--- src/rtl/mau_pkg.sv ---
// Shared encodings for the memory-access unit: access sizes, AHB transfer codes,
// error codes and the load FSM state type.
package mau_pkg;

  localparam logic [1:0] SZ_B = 2'b00;
  localparam logic [1:0] SZ_H = 2'b01;
  localparam logic [1:0] SZ_W = 2'b10;

  localparam logic [1:0] HTRANS_IDLE   = 2'b00;
  localparam logic [1:0] HTRANS_NONSEQ = 2'b10;

  localparam logic [1:0] ERR_NONE    = 2'b00;
  localparam logic [1:0] ERR_ALIGN   = 2'b01;
  localparam logic [1:0] ERR_BUS     = 2'b10;
  localparam logic [1:0] ERR_TIMEOUT = 2'b11;

  typedef enum logic [1:0] {
    LD_IDLE,
    LD_ADDR,
    LD_DATA,
    LD_WB
  } load_state_e;

  // Size 11 is never legal; halves need even and words need 4-byte aligned addresses.
  function automatic logic access_illegal(input logic [1:0] size, input logic [1:0] ea_lo);
    case (size)
      SZ_B:    access_illegal = 1'b0;
      SZ_H:    access_illegal = ea_lo[0];
      SZ_W:    access_illegal = |ea_lo;
      default: access_illegal = 1'b1;
    endcase
  endfunction

endpackage

--- src/rtl/mau_load_align.sv ---
// Little-endian lane select plus sign/zero extension of a 32-bit AHB read beat.
module mau_load_align
  import mau_pkg::*;
(
  input  logic [1:0]  ea_lo,
  input  logic [1:0]  size,
  input  logic        sext,
  input  logic [31:0] hrdata,
  output logic [31:0] data
);

  logic [7:0]  byte_lane;
  logic [15:0] half_lane;

  always_comb begin
    byte_lane = hrdata[7:0];
    case (ea_lo)
      2'd1:    byte_lane = hrdata[15:8];
      2'd2:    byte_lane = hrdata[23:16];
      2'd3:    byte_lane = hrdata[31:24];
      default: byte_lane = hrdata[7:0];
    endcase
    half_lane = ea_lo[1] ? hrdata[31:16] : hrdata[15:0];

    case (size)
      SZ_B:    data = {{24{sext & byte_lane[7]}}, byte_lane};
      SZ_H:    data = {{16{sext & half_lane[15]}}, half_lane};
      default: data = hrdata;
    endcase
  end

endmodule

--- src/rtl/mau_load_swc.sv ---
// Load path of the memory-access unit: one AHB-Lite single read per request,
// aligned and extended, written back through a one-cycle register-file port.
module mau_load_swc
  import mau_pkg::*;
#(
  parameter logic [7:0] TIMEOUT = 8'd255,
  parameter int         ADDR_W  = 32
) (
  input  logic              hclk,
  input  logic              hrst,
  input  logic              exu_load_en,
  input  logic [4:0]        exu_load_rd,
  input  logic [ADDR_W-1:0] exu_load_base_addr,
  input  logic [ADDR_W-1:0] exu_load_offset,
  input  logic              exu_load_sext,
  input  logic [1:0]        exu_load_size,
  output logic              mau_load_busy,
  output logic [ADDR_W-1:0] haddr,
  output logic [1:0]        htrans,
  output logic [2:0]        hsize,
  output logic              hwrite,
  input  logic              hready,
  input  logic              hresp,
  input  logic [31:0]       hrdata,
  output logic [4:0]        reg_waddr,
  output logic [31:0]       reg_wdata,
  output logic              reg_wen,
  output logic              mau_load_err,
  output logic [1:0]        mau_load_err_code,
  output logic [ADDR_W-1:0] mau_load_err_addr
);

  load_state_e       state_q, state_d;
  logic [4:0]        rd_q;
  logic              sext_q;
  logic [1:0]        size_q;
  logic [ADDR_W-1:0] ea_q;
  logic [31:0]       wdata_q;
  logic [7:0]        tmo_cnt_q, tmo_cnt_d;
  logic              err_q, err_d;
  logic [1:0]        err_code_q, err_code_d;
  logic [ADDR_W-1:0] err_addr_q, err_addr_d;

  logic [ADDR_W-1:0] ea_new;
  logic              accept;
  logic              capture;
  logic [31:0]       load_data;

  assign ea_new = exu_load_base_addr + exu_load_offset;

  mau_load_align u_align (
    .ea_lo  (ea_q[1:0]),
    .size   (size_q),
    .sext   (sext_q),
    .hrdata (hrdata),
    .data   (load_data)
  );

  always_ff @(posedge hclk) begin
    if (hrst) begin
      state_q    <= LD_IDLE;
      rd_q       <= '0;
      sext_q     <= 1'b0;
      size_q     <= SZ_B;
      ea_q       <= '0;
      wdata_q    <= '0;
      tmo_cnt_q  <= '0;
      err_q      <= 1'b0;
      err_code_q <= ERR_NONE;
      err_addr_q <= '0;
    end else begin
      state_q    <= state_d;
      tmo_cnt_q  <= tmo_cnt_d;
      err_q      <= err_d;
      err_code_q <= err_code_d;
      err_addr_q <= err_addr_d;
      if (accept) begin
        rd_q   <= exu_load_rd;
        sext_q <= exu_load_sext;
        size_q <= exu_load_size;
        ea_q   <= ea_new;
      end
      if (capture) begin
        wdata_q <= load_data;
      end
    end
  end

  // Requests are only looked at in IDLE; errors become a registered one-cycle pulse.
  always_comb begin
    state_d    = state_q;
    tmo_cnt_d  = tmo_cnt_q;
    accept     = 1'b0;
    capture    = 1'b0;
    err_d      = 1'b0;
    err_code_d = ERR_NONE;
    err_addr_d = '0;

    case (state_q)
      LD_IDLE: begin
        tmo_cnt_d = '0;
        if (exu_load_en) begin
          if (access_illegal(exu_load_size, ea_new[1:0])) begin
            err_d      = 1'b1;
            err_code_d = ERR_ALIGN;
            err_addr_d = ea_new;
          end else begin
            accept  = 1'b1;
            state_d = LD_ADDR;
          end
        end
      end
      LD_ADDR, LD_DATA: begin
        if (state_q == LD_DATA && hresp) begin
          state_d    = LD_IDLE;
          tmo_cnt_d  = '0;
          err_d      = 1'b1;
          err_code_d = ERR_BUS;
          err_addr_d = ea_q;
        end else if (hready) begin
          tmo_cnt_d = '0;
          if (state_q == LD_ADDR) begin
            state_d = LD_DATA;
          end else begin
            capture = 1'b1;
            state_d = LD_WB;
          end
        end else if (TIMEOUT != 8'd0 && tmo_cnt_q == TIMEOUT - 8'd1) begin
          state_d    = LD_IDLE;
          tmo_cnt_d  = '0;
          err_d      = 1'b1;
          err_code_d = ERR_TIMEOUT;
          err_addr_d = ea_q;
        end else begin
          tmo_cnt_d = tmo_cnt_q + 8'd1;
        end
      end
      LD_WB: begin
        state_d = LD_IDLE;
      end
      default: begin
        state_d = LD_IDLE;
      end
    endcase
  end

  assign mau_load_busy     = (state_q != LD_IDLE);
  assign haddr             = (state_q == LD_ADDR) ? ea_q : '0;
  assign htrans            = (state_q == LD_ADDR) ? HTRANS_NONSEQ : HTRANS_IDLE;
  assign hsize             = (state_q == LD_ADDR) ? {1'b0, size_q} : 3'b000;
  assign hwrite            = 1'b0;
  assign reg_wen           = (state_q == LD_WB) && (rd_q != 5'd0);
  assign reg_waddr         = (state_q == LD_WB) ? rd_q : 5'd0;
  assign reg_wdata         = (state_q == LD_WB) ? wdata_q : 32'd0;
  assign mau_load_err      = err_q;
  assign mau_load_err_code = err_code_q;
  assign mau_load_err_addr = err_addr_q;

endmodule

--- config.mk ---
export PLATFORM = asap7
export DESIGN_NAME = mau_load_swc
export DESIGN_NICKNAME = d
export VERILOG_FILES = /design/src/rtl/mau_pkg.sv /design/src/rtl/mau_load_align.sv /design/src/rtl/mau_load_swc.sv
export SDC_FILE = /design/constraint.sdc
export NUM_CORES = 1
export LEC_CHECK = 0
export ABC_AREA = 0
export BUFFER_PORTS_ARGS = -buffer_cell BUFx2_ASAP7_75t_R
export CORE_UTILIZATION = 28
export CORNER = WC
export DETAILED_ROUTE_END_ITERATION = 8
export PLACE_DENSITY = 0.59
export SLEW_MARGIN = 15
export SYNTH_ARGS = -nofsm -noshare
export SYNTH_HDL_FRONTEND = slang
export SYNTH_SLANG_ARGS = --single-unit
--- constraint.sdc ---
# times in ps, capacitances in fF
create_clock -name hclk -period 480 [get_ports hclk]
set_clock_uncertainty 20 [all_clocks]
set_input_delay 24 -clock hclk [delete_from_list [all_inputs] [get_ports hclk]]
set_output_delay 24 -clock hclk [all_outputs]
set_load 5 [all_outputs]
==> results of run 1 <==
[placed cells by master, fill, tap and decap left out, types with 4 or more instances in the layout]
| master | n |
|---|---|
| BUFx6f_ASAP7_75t_R | 18 |
| DFFHQNx1_ASAP7_75t_R | 116 |
| AOI221x1_ASAP7_75t_R | 15 |
| AO21x1_ASAP7_75t_R | 64 |
| XOR2x2_ASAP7_75t_R | 34 |
| BUFx2_ASAP7_75t_R | 444 |
| NAND2x1_ASAP7_75t_R | 67 |
| NOR2x1_ASAP7_75t_R | 54 |
| INVx3_ASAP7_75t_R | 4 |
| MAJx2_ASAP7_75t_R | 31 |
| XNOR2x2_ASAP7_75t_R | 27 |
| AO32x1_ASAP7_75t_R | 4 |
| AND3x1_ASAP7_75t_R | 49 |
| BUFx24_ASAP7_75t_R | 4 |
| OR3x1_ASAP7_75t_R | 13 |
| AND2x2_ASAP7_75t_R | 65 |
| AOI21x1_ASAP7_75t_R | 17 |
| BUFx10_ASAP7_75t_R | 18 |
| INVx1_ASAP7_75t_R | 76 |
| OAI22x1_ASAP7_75t_R | 28 |
| BUFx3_ASAP7_75t_R | 43 |
| AO211x2_ASAP7_75t_R | 5 |
| OA211x2_ASAP7_75t_R | 52 |
| OA21x2_ASAP7_75t_R | 15 |
| OR2x2_ASAP7_75t_R | 20 |
| AO22x1_ASAP7_75t_R | 6 |
| AND4x1_ASAP7_75t_R | 7 |
| AO221x1_ASAP7_75t_R | 22 |
[metal layers]
layer  track usage, %  vias up  routed length [um]
M1                  -     3972                   -
M2               17.9     5301                1260
M7                  0        -                   0
M4               2.55      115                 303
M5               1.69        0                  98
M3               16.0      556                1540
M6                  0        0                   0
[cell usage after synthesis]
cell type and number:
DFFHQNx1_ASAP7_75t_R 117, BUFx2_ASAP7_75t_R 83, INVx1_ASAP7_75t_R 79, NAND2x1_ASAP7_75t_R 68, AND2x2_ASAP7_75t_R 65, AO21x1_ASAP7_75t_R 65, NOR2x1_ASAP7_75t_R 55, OA211x2_ASAP7_75t_R 52
AND3x1_ASAP7_75t_R 51, XOR2x2_ASAP7_75t_R 34, MAJx2_ASAP7_75t_R 31, OAI22x1_ASAP7_75t_R 28, XNOR2x2_ASAP7_75t_R 27, AO221x1_ASAP7_75t_R 22, OR2x2_ASAP7_75t_R 21, AOI21x1_ASAP7_75t_R 17
AOI221x1_ASAP7_75t_R 15, OA21x2_ASAP7_75t_R 15, OR3x1_ASAP7_75t_R 13, AO22x1_ASAP7_75t_R 8, AND4x1_ASAP7_75t_R 7, AO211x2_ASAP7_75t_R 5, AO32x1_ASAP7_75t_R 4, AOI211x1_ASAP7_75t_R 3
OAI21x1_ASAP7_75t_R 3, AO31x2_ASAP7_75t_R 2, BUFx12f_ASAP7_75t_R 2, BUFx3_ASAP7_75t_R 2, XNOR2x1_ASAP7_75t_R 2, AND5x1_ASAP7_75t_R 1, AOI22x1_ASAP7_75t_R 1, BUFx4f_ASAP7_75t_R 1
FAx1_ASAP7_75t_R 1, INVx3_ASAP7_75t_R 1, NAND2x2_ASAP7_75t_R 1, OR4x1_ASAP7_75t_R 1, OR5x1_ASAP7_75t_R 1, TIELOx1_ASAP7_75t_R 1
[flip-flops by register name (all words and copies together), names as in the netlist]
| signal | count |
|---|---|
| size_q | 2 |
| tmo_cnt_q | 8 |
| state_q | 2 |
| wdata_q | 32 |
| mau_load_err_addr | 32 |
| rd_q | 5 |
| sext_q | 1 |
| mau_load_err_code | 2 |
| ea_q | 32 |
| mau_load_err | 1 |
[cell families (layout without fill, tap and decap cells)]
group | count (synthesis) | in the layout
DFF | 117 | 117
AOI/OAI and AO/OA | 240 | 240
and+or+nand+nor | 284 | 284
xor gates and xnor gates | 63 | 63
buffers and inverters | 168 | 621
adders and majority gates | 32 | 32
other | 1 | 3
[where the power goes]
group | internal (mW) | switching (mW) | total (mW) | leakage [nW]
Sequential | 0.249 | 0.00973 | 0.259 | 306
Combinational | 0.120 | 0.108 | 0.230 | 1680
Clock | 0.205 | 0.110 | 0.315 | 133
Total | 0.574 | 0.229 | 0.805 | 2110
[worst reg2reg max path: cells and delay by family (launching register included)]
kind / cells / stage delay, ps
flip-flops: 1 / 80
AO/OA/AOI/OAI: 3 / 117
buffers and inverters: 2 / 69
AND/OR/NAND/NOR: 3 / 179
[path summary, 6_finish.rpt]
path / end / startpoint / slack [ps]
max: mau_load_err_addr[27] / tmo_cnt_q[0] / -14
min: mau_load_err_addr[11] / exu_load_base_addr[11] / 4
max reg2reg: mau_load_err_addr[27] / tmo_cnt_q[0] / -14
min reg2reg: mau_load_err_addr[14] / ea_q[14] / 50
[through the flow]
| step | cells | cell area [um2] | hold slack, ps |
|---|---|---|---|
| after global routing | 1508 | 158 | 1.34 |
| final | 1508 | 158 | 4.15 |
| after floorplan | 907 | 114 | 20.6 |
| after global placement | 1266 | 134 | 51.0 |
| after CTS | 1499 | 157 | 0.132 |
| after detailed placement | 1266 | 134 | 49.5 |
[area by class of cell]
class / instances / share of cell area (%)
repair buffers: 509 / 25.0
inverters: 80 / 2.26
flip-flops and latches: 117 / 21.6
clock buffers: 24 / 3.57
well taps: 148 / 2.73
tie cells: 3 / 0.0831
multi-input cells: 619 / 44.1
clock inverters: 8 / 0.637
[repair_timing]
item	CTS	global route
hold buffers	197	4
cloned	0	2
hold endpoints to repair	80	6
gates resized for setup	42	25
endpoints found under the setup margin	102	105
pin swaps	13	5
setup buffers	4	3
==> reports/qor_table.md, run 1 <==
| Parameter | Value |
|:---|:---|
| Post-Place Worst Slack | -33.6 ps |
| Biggest area contributors in the synthesized netlist | DFFHQNx1_ASAP7_75t_R (30%), OA211x2_ASAP7_75t_R (5.3%), BUFx2_ASAP7_75t_R (5.3%) |
| Overall die width | 22.2 um |
| Kind of capture point of the worst setup path | flip-flop |
| Synthesized-area fraction occupied by xor and xnor cells | 8.90% |
| Share of post-route cells with drive strength above 1 | 59.3% |
| Height of the die | 22.2 um |
| CP Cell Sequence | INVx1 -> OR4x1 -> OR5x1 -> OR2x2 -> AO21x1 -> AO21x2 -> BUFx6f -> OAI22x1 |
| Final count of negative-setup-slack endpoints | 31 |
| Maximum number of pins on one net before global-route repair | 41 |
| Count of buffer and inverter cells on the critical path | 2 |
| Site row count | 74 |
| CTS tree | done |
| Via count of the first global-routing pass | 9539 |
| Maximum buffer depth of the clock tree | 2 |
| Filler cells | 1978 |
| Total iterations of the first detailed-routing run | 4 |
| Top achievable clock speed | 2020 MHz |
| CTS sink count | 117 |
| Type of the tightest min-delay check | input port to flip-flop |
| Clock latency at the later pin of the worst-skew pair | 124 ps |
| Largest family of logic cells by synthesized area | compound AO/OA/AOI/OAI gates |
| Post-Syn Area | 114 um2 |
| Count of input and output buffers | 217 |
| Count of yosys warnings during synthesis | 1 |
| Initial standard-cell utilization of the core | 28.4% |
| Mean post-synth cell area | 0.126 um2 |
| Clock H-tree levels | 4 |
| Final critical delay including setup and external delays | 494 ps |
| Final GP Congestion | 0.569 |
| Count of cells along the worst register-to-register path | 8 |
| Sort of element at the start of the critical path | flip-flop |
| Global route overflow | 0 |
| Worst Max-Slew Pin Slew | 153 ps |
| Pwr dens | 5100 nW/um2 |
| Compound-cell area share of the yosys netlist | 26.2% |
| Floorplan die area | 491 um2 |
| Core footprint | 401 um2 |
| Total clock buffers created by CTS | 17 |
| Register cell area after layout | 34.1 um2 |
| First-pass GRT wire length | 4900 um |
| Relative max-transition margin | 52.1% |
| Setup slack of the critical path after layout | -14.1 ps |
| Area of the multi-input gates | 69.5 um2 |
| Setup repair after global routing missed its margin | yes |
| Share of the core filled with cells in the final layout | 39.3% |
| Nets@finish | 1457 |
| Vias per std cell | 6.59 |
| Area overhead of the layout relative to synthesis | 38.7% |
| Levels on crit path | 8 |
| Global-route usage over all layers | 7.87% |
| Post-synthesis instance total | 905 |
| Count of nets left with antenna violations after detail routing | 0 |
| WL/cell | 2.12 um |
| Failing checks | setup timing |
| Simple-gate area share of the yosys netlist | 22.0% |
| Req. time, crit path | 555 ps |
| Count of unresolved DRC violations after routing | 0 |
| Aggregate routed wire length | 3200 um |
| Top-level I/O count | 221 |
| Cells on Worst Hold Path | 5 |
| N_diodes | 0 |
| Number of storage elements in the synthesis netlist | 117 |
| Largest stage delay on the critical path | 83 ps |
| Leakage power of the design | 2110 nW |
| Crit share post-route | 103% |
| Family with the most delay on the worst path | simple AND/OR/NAND/NOR gates |
| Max-slew violation count | 0 |
| Share of the synthesized area in the top cell type | 30.0% |
| Half-perimeter wire length of the detailed placement result | 2430 um |
| Largest vdd supply drop | 3210 uV |
| Arrival time at the worst endpoint | 569 ps |
| Synthesized-area fraction occupied by adder cells | 3.75% |
| Unique cell type count in the Yosys netlist | 38 |
| Post-route total power | 805 uW |
| Number of DRC violations after detailed-routing iteration 0 | 141 |
| Result of the run | finished, violations left |
| Cell at the root of the clock tree | BUFx4_ASAP7_75t_R |
| Final Hold Fails | 0 |
| # Max-Cap Violations | 0 |
| Post-synthesis cell type with the largest combined area | DFFHQNx1_ASAP7_75t_R |
| Clock input transition at the sequential cells of the worst setup and hold paths | 25 ps |
| Total negative setup slack | -259 ps |
| Maximum fanout along the worst path | 8 |
| Slowest-stage cell, CP | OR5x1_ASAP7_75t_R |
| Type of the worst setup path | flip-flop to flip-flop |
| Total vias in the final route | 9944 |
| Sequential-to-total area share from yosys stat | 30.0% |
Note: power is estimated with default switching activity, not from simulation.
==> inputs of run 2 (changes only) <==
--- a/config.mk
+++ b/config.mk
@@ -7,10 +7,12 @@
 export LEC_CHECK = 0
 export ABC_AREA = 0
 export BUFFER_PORTS_ARGS = -buffer_cell BUFx2_ASAP7_75t_R
+export CORE_ASPECT_RATIO = 0.6
 export CORE_UTILIZATION = 28
 export CORNER = WC
+export CTS_BUF_LIST = BUFx4_ASAP7_75t_R BUFx8_ASAP7_75t_R
 export DETAILED_ROUTE_END_ITERATION = 8
-export PLACE_DENSITY = 0.59
+export PLACE_DENSITY = 0.55
 export SLEW_MARGIN = 15
 export SYNTH_ARGS = -nofsm -noshare
 export SYNTH_HDL_FRONTEND = slang
==> reports/qor_table.md, run 2 (same netlist as run 1, synthesis figures left out) <==
| Parameter | Value | Change |
|:---|:---|:---|
| Result of the run | finished, violations left | unchanged |
| Failing checks | setup timing | unchanged |
| # Max-Cap Violations | 0 | unchanged |
| Floorplan die area | 494 um2 | was 491 um2 |
| Setup slack of the critical path after layout | -8.72 ps | was -14.1 ps |
| Slowest-stage cell, CP | OR5x1_ASAP7_75t_R | unchanged |
| Top achievable clock speed | 2050 MHz | was 2020 MHz |
| Total iterations of the first detailed-routing run | 4 | unchanged |
| Area overhead of the layout relative to synthesis | 27.1% | was 38.7% |
| Half-perimeter wire length of the detailed placement result | 2670 um | was 2430 um |
| Relative max-transition margin | 48.7% | was 52.1% |
| Share of post-route cells with drive strength above 1 | 54.6% | was 59.3% |
| Site row count | 57 | was 74 |
| Clock H-tree levels | 4 | unchanged |
| Combinational Power Share | 30.8% | was 28.6% |
| Type of the tightest min-delay check | input port to flip-flop | unchanged |
| Aggregate routed wire length | 3310 um | was 3200 um |
| WL/cell | 2.42 um | was 2.12 um |
| Top-level I/O count | 221 | unchanged |
| Worst Max-Slew Pin Slew | 164 ps | was 153 ps |
| N_diodes | 0 | unchanged |
| Number of non-filler instances in the completed layout | 1369 | was 1508 |
| Internal power | 489 uW | was 574 uW |
| Count of buffer and inverter cells on the critical path | 2 | unchanged |
| Filler cells | 2008 | was 1978 |
| CTS tree | done | unchanged |
| Count of input and output buffers | 217 | unchanged |
| Total vias in the final route | 9526 | was 9944 |
| Sort of element at the start of the critical path | flip-flop | unchanged |
| Count of nets left with antenna violations after detail routing | 0 | unchanged |
| Via count of the first global-routing pass | 8801 | was 9539 |
| Height of the die | 17.6 um | was 22.2 um |
| Arrival time at the worst endpoint | 531 ps | was 569 ps |
| Final count of negative-setup-slack endpoints | 27 | was 31 |
| Pwr dens | 4800 nW/um2 | was 5100 nW/um2 |
| Most used cells in the layout excluding fill and tap cells | BUFx2_ASAP7_75t_R (351), DFFHQNx1_ASAP7_75t_R (116), INVx1_ASAP7_75t_R (77) | was BUFx2_ASAP7_75t_R (444), DFFHQNx1_ASAP7_75t_R (116), INVx1_ASAP7_75t_R (76) |
| Setup repair after global routing missed its margin | yes | unchanged |
| Final critical delay including setup and external delays | 489 ps | was 494 ps |
| Largest vdd supply drop | 1520 uV | was 3210 uV |
| Crit share post-route | 102% | was 103% |
| Kind of capture point of the worst setup path | flip-flop | unchanged |
| Vias per std cell | 6.96 | was 6.59 |
| Initial standard-cell utilization of the core | 28.5% | was 28.4% |
| Core footprint | 400 um2 | was 401 um2 |
| Total clock buffers created by CTS | 17 | unchanged |
| Max-slew violation count | 0 | unchanged |
| Global route overflow | 0 | unchanged |
| Final GP Congestion | 0.566 | was 0.569 |
| CTS sink count | 117 | unchanged |
| Most common library cell in the layout ignoring fill and taps | BUFx2_ASAP7_75t_R | unchanged |
| Switching part of the total power | 29.3% | was 28.4% |
| Global-route usage over all layers | 7.91% | was 7.87% |
| Clock latency at the later pin of the worst-skew pair | 89 ps | was 124 ps |
| Share of power burned in registers | 37.3% | was 32.2% |
| Type of the worst setup path | flip-flop to flip-flop | unchanged |
| Count of unresolved DRC violations after routing | 0 | unchanged |
| Overall die width | 28.0 um | was 22.2 um |
| Fin Hold WS | 6.79 ps | was 4.15 ps |
| Final Hold Fails | 0 | unchanged |
| Cell at the root of the clock tree | BUFx8_ASAP7_75t_R | was BUFx4_ASAP7_75t_R |
| CP Cell Sequence | INVx1 -> OR4x1 -> OR5x1 -> OR2x2 -> AO21x1 -> AO21x2 -> BUFx6f -> OAI22x1 | unchanged |
| Clock input transition at the sequential cells of the worst setup and hold paths | 22 ps | was 25 ps |
| Part of the total power dissipated in the clock network | 31.9% | was 39.2% |
| Req. time, crit path | 522 ps | was 555 ps |
| Maximum buffer depth of the clock tree | 2 | unchanged |
| Placed Cells incl. Taps | 1269 | was 1266 |
| Leakage power of the design | 1840 nW | was 2110 nW |
| Number of DRC violations after detailed-routing iteration 0 | 230 | was 141 |
| First-pass GRT wire length | 4800 um | was 4900 um |
| Net switching power | 204 uW | was 229 uW |
| Post-Place Worst Slack | -24.1 ps | was -33.6 ps |
| Total negative setup slack | -124 ps | was -259 ps |
| Family with the most delay on the worst path | simple AND/OR/NAND/NOR gates | unchanged |
| Largest stage delay on the critical path | 85 ps | was 83 ps |
| Nets@finish | 1325 | was 1457 |
| Maximum number of pins on one net before global-route repair | 41 | unchanged |
| Maximum fanout along the worst path | 9 | was 8 |
## run 2: cell count changes in the layout (fill, tap and decap cells not counted), moves of 3 or more
cell and change:
BUFx10_ASAP7_75t_R -18, BUFx2_ASAP7_75t_R -93, BUFx24_ASAP7_75t_R -4, BUFx3_ASAP7_75t_R -32, BUFx4_ASAP7_75t_R +3, BUFx6f_ASAP7_75t_R -6
BUFx8_ASAP7_75t_R +22
## run 2: through the flow
step                      area (um2)  power [mW]  util [%]
after global placement           135       0.471      33.7
final                            145       0.695      36.2
after CTS                        144       0.696      36.0
after detailed placement         135       0.471      33.7
after floorplan                  114       0.419         -
after global routing             145       0.715      36.2
## run 2: metal layers
layer	wire length, um	GRT usage, %	vias to the layer above
M2	1480	19.9	5093
M5	190	2.87	0
M1	-	-	3705
M4	286	2.81	190
M3	1360	13.4	538
M6	0	0	0
M7	0	0	-
## run 2: final timing paths
check	slack [ps]	start	depth (start not counted)	end
setup reg to reg	-9	tmo_cnt_q[0]	8	mau_load_err_addr[25]
setup / recovery	-9	tmo_cnt_q[0]	8	mau_load_err_addr[25]
hold / removal	7	hrdata[8]	5	wdata_q[8]
hold reg to reg	53	ea_q[11]	1	mau_load_err_addr[11]
## run 2: worst min-delay path: cells and delay by family
kind,cells,cell delay (ps)
AND/OR/NAND/NOR,1,14
AO/OA/AOI/OAI,2,60
buffers and inverters,2,36
## run 2: repair_timing
| item | CTS | global route |
|---|---|---|
| gates cloned | 0 | 1 |
| hold buffers | 63 | 3 |
| setup endpoints to repair | 94 | 70 |
| setup buffers | 0 | 3 |
| resized for setup | 15 | 5 |
| endpoints found under the hold margin | 42 | 3 |
| pin swaps | 22 | 7 |
## run 2: final cells by class
type	count	area, um2	area share (%)
inverter	80	3.56	2.46
clock inverter	4	0.248	0.171
clock buffer	26	4.26	2.94
tie	3	0.131	0.0907
sequential	117	34.1	23.6
tap	143	4.17	2.88
multi-input combinational	619	69.4	48.0
timing repair buffer	377	28.8	19.9
## run 2: power groups by stage
stage          clock, mW  combinational (mW)  sequential, mW
4_1_cts            0.223               0.213           0.260
5_1_grt            0.232               0.223           0.260
6_report           0.221               0.214           0.259
3_3_place_gp           0               0.204           0.267
3_5_place_dp           0               0.205           0.267
2_1_floorplan          0               0.155           0.264
==> inputs of run 3 (changes only) <==
--- a/config.mk
+++ b/config.mk
@@ -12,8 +12,10 @@
 export CORNER = WC
 export CTS_BUF_LIST = BUFx4_ASAP7_75t_R BUFx8_ASAP7_75t_R
 export DETAILED_ROUTE_END_ITERATION = 8
-export PLACE_DENSITY = 0.55
+export PLACE_DENSITY = 0.54
 export SLEW_MARGIN = 15
 export SYNTH_ARGS = -nofsm -noshare
 export SYNTH_HDL_FRONTEND = slang
+export SYNTH_HIERARCHICAL = 1
+export SYNTH_MINIMUM_KEEP_SIZE = 0
 export SYNTH_SLANG_ARGS = --single-unit
==> reports/qor_table.md, run 3 <==
| Parameter | Value | Change |
|:---|:---|:---|
| Sort of element at the start of the critical path | flip-flop | unchanged |
| Post-route total power | 702 uW | was 695 uW |
| Mean post-synth cell area | 0.123 um2 | was 0.126 um2 |
| Final critical delay including setup and external delays | 489 ps | about the same |
| Relative max-transition margin | 46.3% | was 48.7% |
| Wire length on M4 | 393 um | was 286 um |
| Area overhead of the layout relative to synthesis | 24.0% | was 27.1% |
| Core footprint | 427 um2 | was 400 um2 |
| Global route overflow | 0 | unchanged |
| Worst Max-Slew Pin Slew | 172 ps | was 164 ps |
| Half-perimeter wire length of the detailed placement result | 2860 um | was 2670 um |
| Leakage power of the design | 1980 nW | was 1840 nW |
| Number of storage elements in the synthesis netlist | 117 | unchanged |
| Count of yosys warnings during synthesis | 33 | was 1 |
| Placed Cells incl. Taps | 1360 | was 1269 |
| Post-synthesis cell type with the largest combined area | DFFHQNx1_ASAP7_75t_R | unchanged |
| Final Hold Fails | 0 | unchanged |
| Pwr dens | 4680 nW/um2 | was 4800 nW/um2 |
| Site row count | 59 | was 57 |
| Overall die width | 28.9 um | was 28.0 um |
| Cell at the root of the clock tree | BUFx8_ASAP7_75t_R | unchanged |
| Post-synthesis instance total | 989 | was 905 |
| Type of the tightest min-delay check | input port to flip-flop | unchanged |
| Top achievable clock speed | 2050 MHz | about the same |
| Clock latency at the later pin of the worst-skew pair | 92 ps | was 89 ps |
| CTS sink count | 117 | unchanged |
| Initial standard-cell utilization of the core | 28.4% | was 28.5% |
| Number of non-filler instances in the completed layout | 1429 | was 1369 |
| Maximum fanout along the worst path | 9 | unchanged |
| Total vias in the final route | 10.5k | was 9526 |
| Largest vdd supply drop | 1640 uV | was 1520 uV |
| Aggregate routed wire length | 3670 um | was 3310 um |
| Fin Hold WS | 5.65 ps | was 6.79 ps |
| Unique cell type count in the Yosys netlist | 41 | was 38 |
| Count of input and output buffers | 217 | unchanged |
| Clock H-tree levels | 4 | unchanged |
| Post-Syn Area | 121 um2 | was 114 um2 |
| Top-level I/O count | 221 | unchanged |
| M2 wire length | 1620 um | was 1480 um |
| Count of nets left with antenna violations after detail routing | 0 | unchanged |
| Kind of capture point of the worst setup path | flip-flop | unchanged |
| Vias per std cell | 7.37 | was 6.96 |
| Height of the die | 18.1 um | was 17.6 um |
| Failing checks | setup timing | unchanged |
| Total clock buffers created by CTS | 17 | unchanged |
| Share of the synthesized area in the top cell type | 28.2% | was 30.0% |
| Req. time, crit path | 524 ps | was 522 ps |
| CTS tree | done | unchanged |
| Cell with the most instances after synthesis | DFFHQNx1_ASAP7_75t_R | unchanged |
| Share of the core filled with cells in the final layout | 35.2% | was 36.2% |
| Most numerous cell types in the synthesized netlist | DFFHQNx1_ASAP7_75t_R (117), BUFx2_ASAP7_75t_R (116), INVx1_ASAP7_75t_R (80) | was DFFHQNx1_ASAP7_75t_R (117), BUFx2_ASAP7_75t_R (83), INVx1_ASAP7_75t_R (79) |
| Floorplan die area | 523 um2 | was 494 um2 |
| Setup repair after global routing missed its margin | yes | unchanged |
| Maximum number of pins on one net before global-route repair | 66 | was 41 |
| Setup slack of the critical path after layout | -8.87 ps | was -8.72 ps |
| Number of DRC violations after detailed-routing iteration 0 | 281 | was 230 |
| Final design area excluding fillers | 150 um2 | was 145 um2 |
| Proportion of synthesized flip-flops having asynchronous set or reset | 0% | unchanged |
| Type of the worst setup path | flip-flop to flip-flop | unchanged |
| Result of the run | finished, violations left | unchanged |
| Total iterations of the first detailed-routing run | 6 | was 4 |
| Sequential-to-total area share from yosys stat | 28.2% | was 30.0% |
| Most used cells in the layout excluding fill and tap cells | BUFx2_ASAP7_75t_R (330), DFFHQNx1_ASAP7_75t_R (116), INVx1_ASAP7_75t_R (77) | was BUFx2_ASAP7_75t_R (351), DFFHQNx1_ASAP7_75t_R (116), INVx1_ASAP7_75t_R (77) |
| # Max-Cap Violations | 0 | unchanged |
| Placed instance area | 142 um2 | was 135 um2 |
| Crit share post-route | 102% | about the same |
| Final GP Congestion | 0.582 | was 0.566 |
| Clock input transition at the sequential cells of the worst setup and hold paths | 22 ps | about the same |
| Final count of negative-setup-slack endpoints | 21 | was 27 |
| First-pass GRT wire length | 5390 um | was 4800 um |
| N_diodes | 0 | unchanged |
| Nets@finish | 1378 | was 1325 |
| Most common library cell in the layout ignoring fill and taps | BUFx2_ASAP7_75t_R | unchanged |
| Maximum buffer depth of the clock tree | 2 | unchanged |
| Count of unresolved DRC violations after routing | 0 | unchanged |
| Most common flop cell mapped by yosys | DFFHQNx1_ASAP7_75t_R | unchanged |
| Max-slew violation count | 0 | unchanged |
| Biggest area contributors in the synthesized netlist | DFFHQNx1_ASAP7_75t_R (28%), OA211x2_ASAP7_75t_R (7.2%), BUFx2_ASAP7_75t_R (7.0%) | was DFFHQNx1_ASAP7_75t_R (30%), OA211x2_ASAP7_75t_R (5.3%), BUFx2_ASAP7_75t_R (5.3%) |
| Arrival time at the worst endpoint | 533 ps | was 531 ps |
| Via count of the first global-routing pass | 9554 | was 8801 |
| Share of post-route cells with drive strength above 1 | 56.7% | was 54.6% |
| WL/cell | 2.57 um | was 2.42 um |
| Global-route usage over all layers | 8.34% | was 7.91% |
| Amount of wire on M3 after detailed routing | 1440 um | was 1360 um |
[run 3: cell types whose count changed after synthesis, sizes merged, moves of 8 or more]
cell / previous run / this run
AO21: 65 / 57
BUF: 88 / 121
AND3: 51 / 60
OA211: 52 / 75
AO222: 0 / 8
OA22: 0 / 14
AOI221: 15 / 1
AO221: 22 / 33
AOI21: 17 / 9
[run 3: layout make-up]
type	count	area, um2
repair inverters	1	0.0583
multi-input cells	669	74.5
clock buffers	22	3.63
fillers	2125	276
inverters	81	3.65
flip-flops and latches	117	34.1
clock inverters	10	0.671
well taps	148	4.32
repair buffers	378	29.1
tie cells	3	0.131
[run 3: metrics by stage]
step	TNS (ps)	setup WS [ps]
after floorplan	-31.9	-6.28
after global placement	-1730	-73.6
after detailed placement	-1983	-74.9
after CTS	-158	-10.8
after global routing	-493	-23.2
final	-80.0	-8.87
[run 3: worst max-delay path, cell delays in order (launching register included)]
cell and delay, ps:
DFFHQNx1_ASAP7_75t_R 80, OR4x1_ASAP7_75t_R 68, OR5x1_ASAP7_75t_R 75, OR2x2_ASAP7_75t_R 44, AO21x1_ASAP7_75t_R 32, AO21x2_ASAP7_75t_R 61, BUFx6f_ASAP7_75t_R 49, OAI22x1_ASAP7_75t_R 26
[run 3: final timing paths]
| path | from | end | slack (ps) | cells after the start |
|---|---|---|---|---|
| setup / recovery | tmo_cnt_q[4] | mau_load_err_addr[2] | -9 | 7 |
| hold / removal | hrst | ea_q[14] | 6 | 4 |
| setup reg to reg | tmo_cnt_q[4] | mau_load_err_addr[2] | -9 | 7 |
| hold reg to reg | ea_q[16] | mau_load_err_addr[16] | 51 | 1 |
[run 3: logic make-up after synthesis]
| family | after synthesis | synth area share, % |
|---|---|---|
| adders and majority gates | 38 | 4.18 |
| AOI/OAI and AO/OA | 258 | 26.3 |
| other | 1 | 0.0361 |
| and+or+nand+nor | 314 | 23.0 |
| xor gates and xnor gates | 59 | 7.81 |
| buffers and inverters | 202 | 10.5 |
| DFF | 117 | 28.2 |
[run 3: report_power, final]
part / internal, mW / switching [mW] / total (mW)
Sequential: 0.249 / 0.00832 / 0.258
Combinational: 0.114 / 0.116 / 0.231
Clock: 0.118 / 0.0953 / 0.214
Total: 0.481 / 0.219 / 0.702
[run 3: what timing repair did]
item | in CTS | in global routing
hold buffers | 29 | 0
setup endpoints to repair | 72 | 76
resized for setup | 26 | 7
endpoints found under the hold margin | 24 | 0
setup buffers | 2 | 4
pin swaps | 9 | 4
cloned | 2 | 0
[run 3: routing by layer]
| metal | GRT usage (%) | share of wire [%] | up-vias |
|---|---|---|---|
| M1 | - | - | 3970 |
| M2 | 21.5 | 44 | 5585 |
| M3 | 13.5 | 39 | 769 |
| M4 | 3.34 | 11 | 210 |
| M5 | 2.86 | 5.8 | 4 |
| M6 | 0 | 0.027 | 0 |
| M7 | 0 | 0 | - |
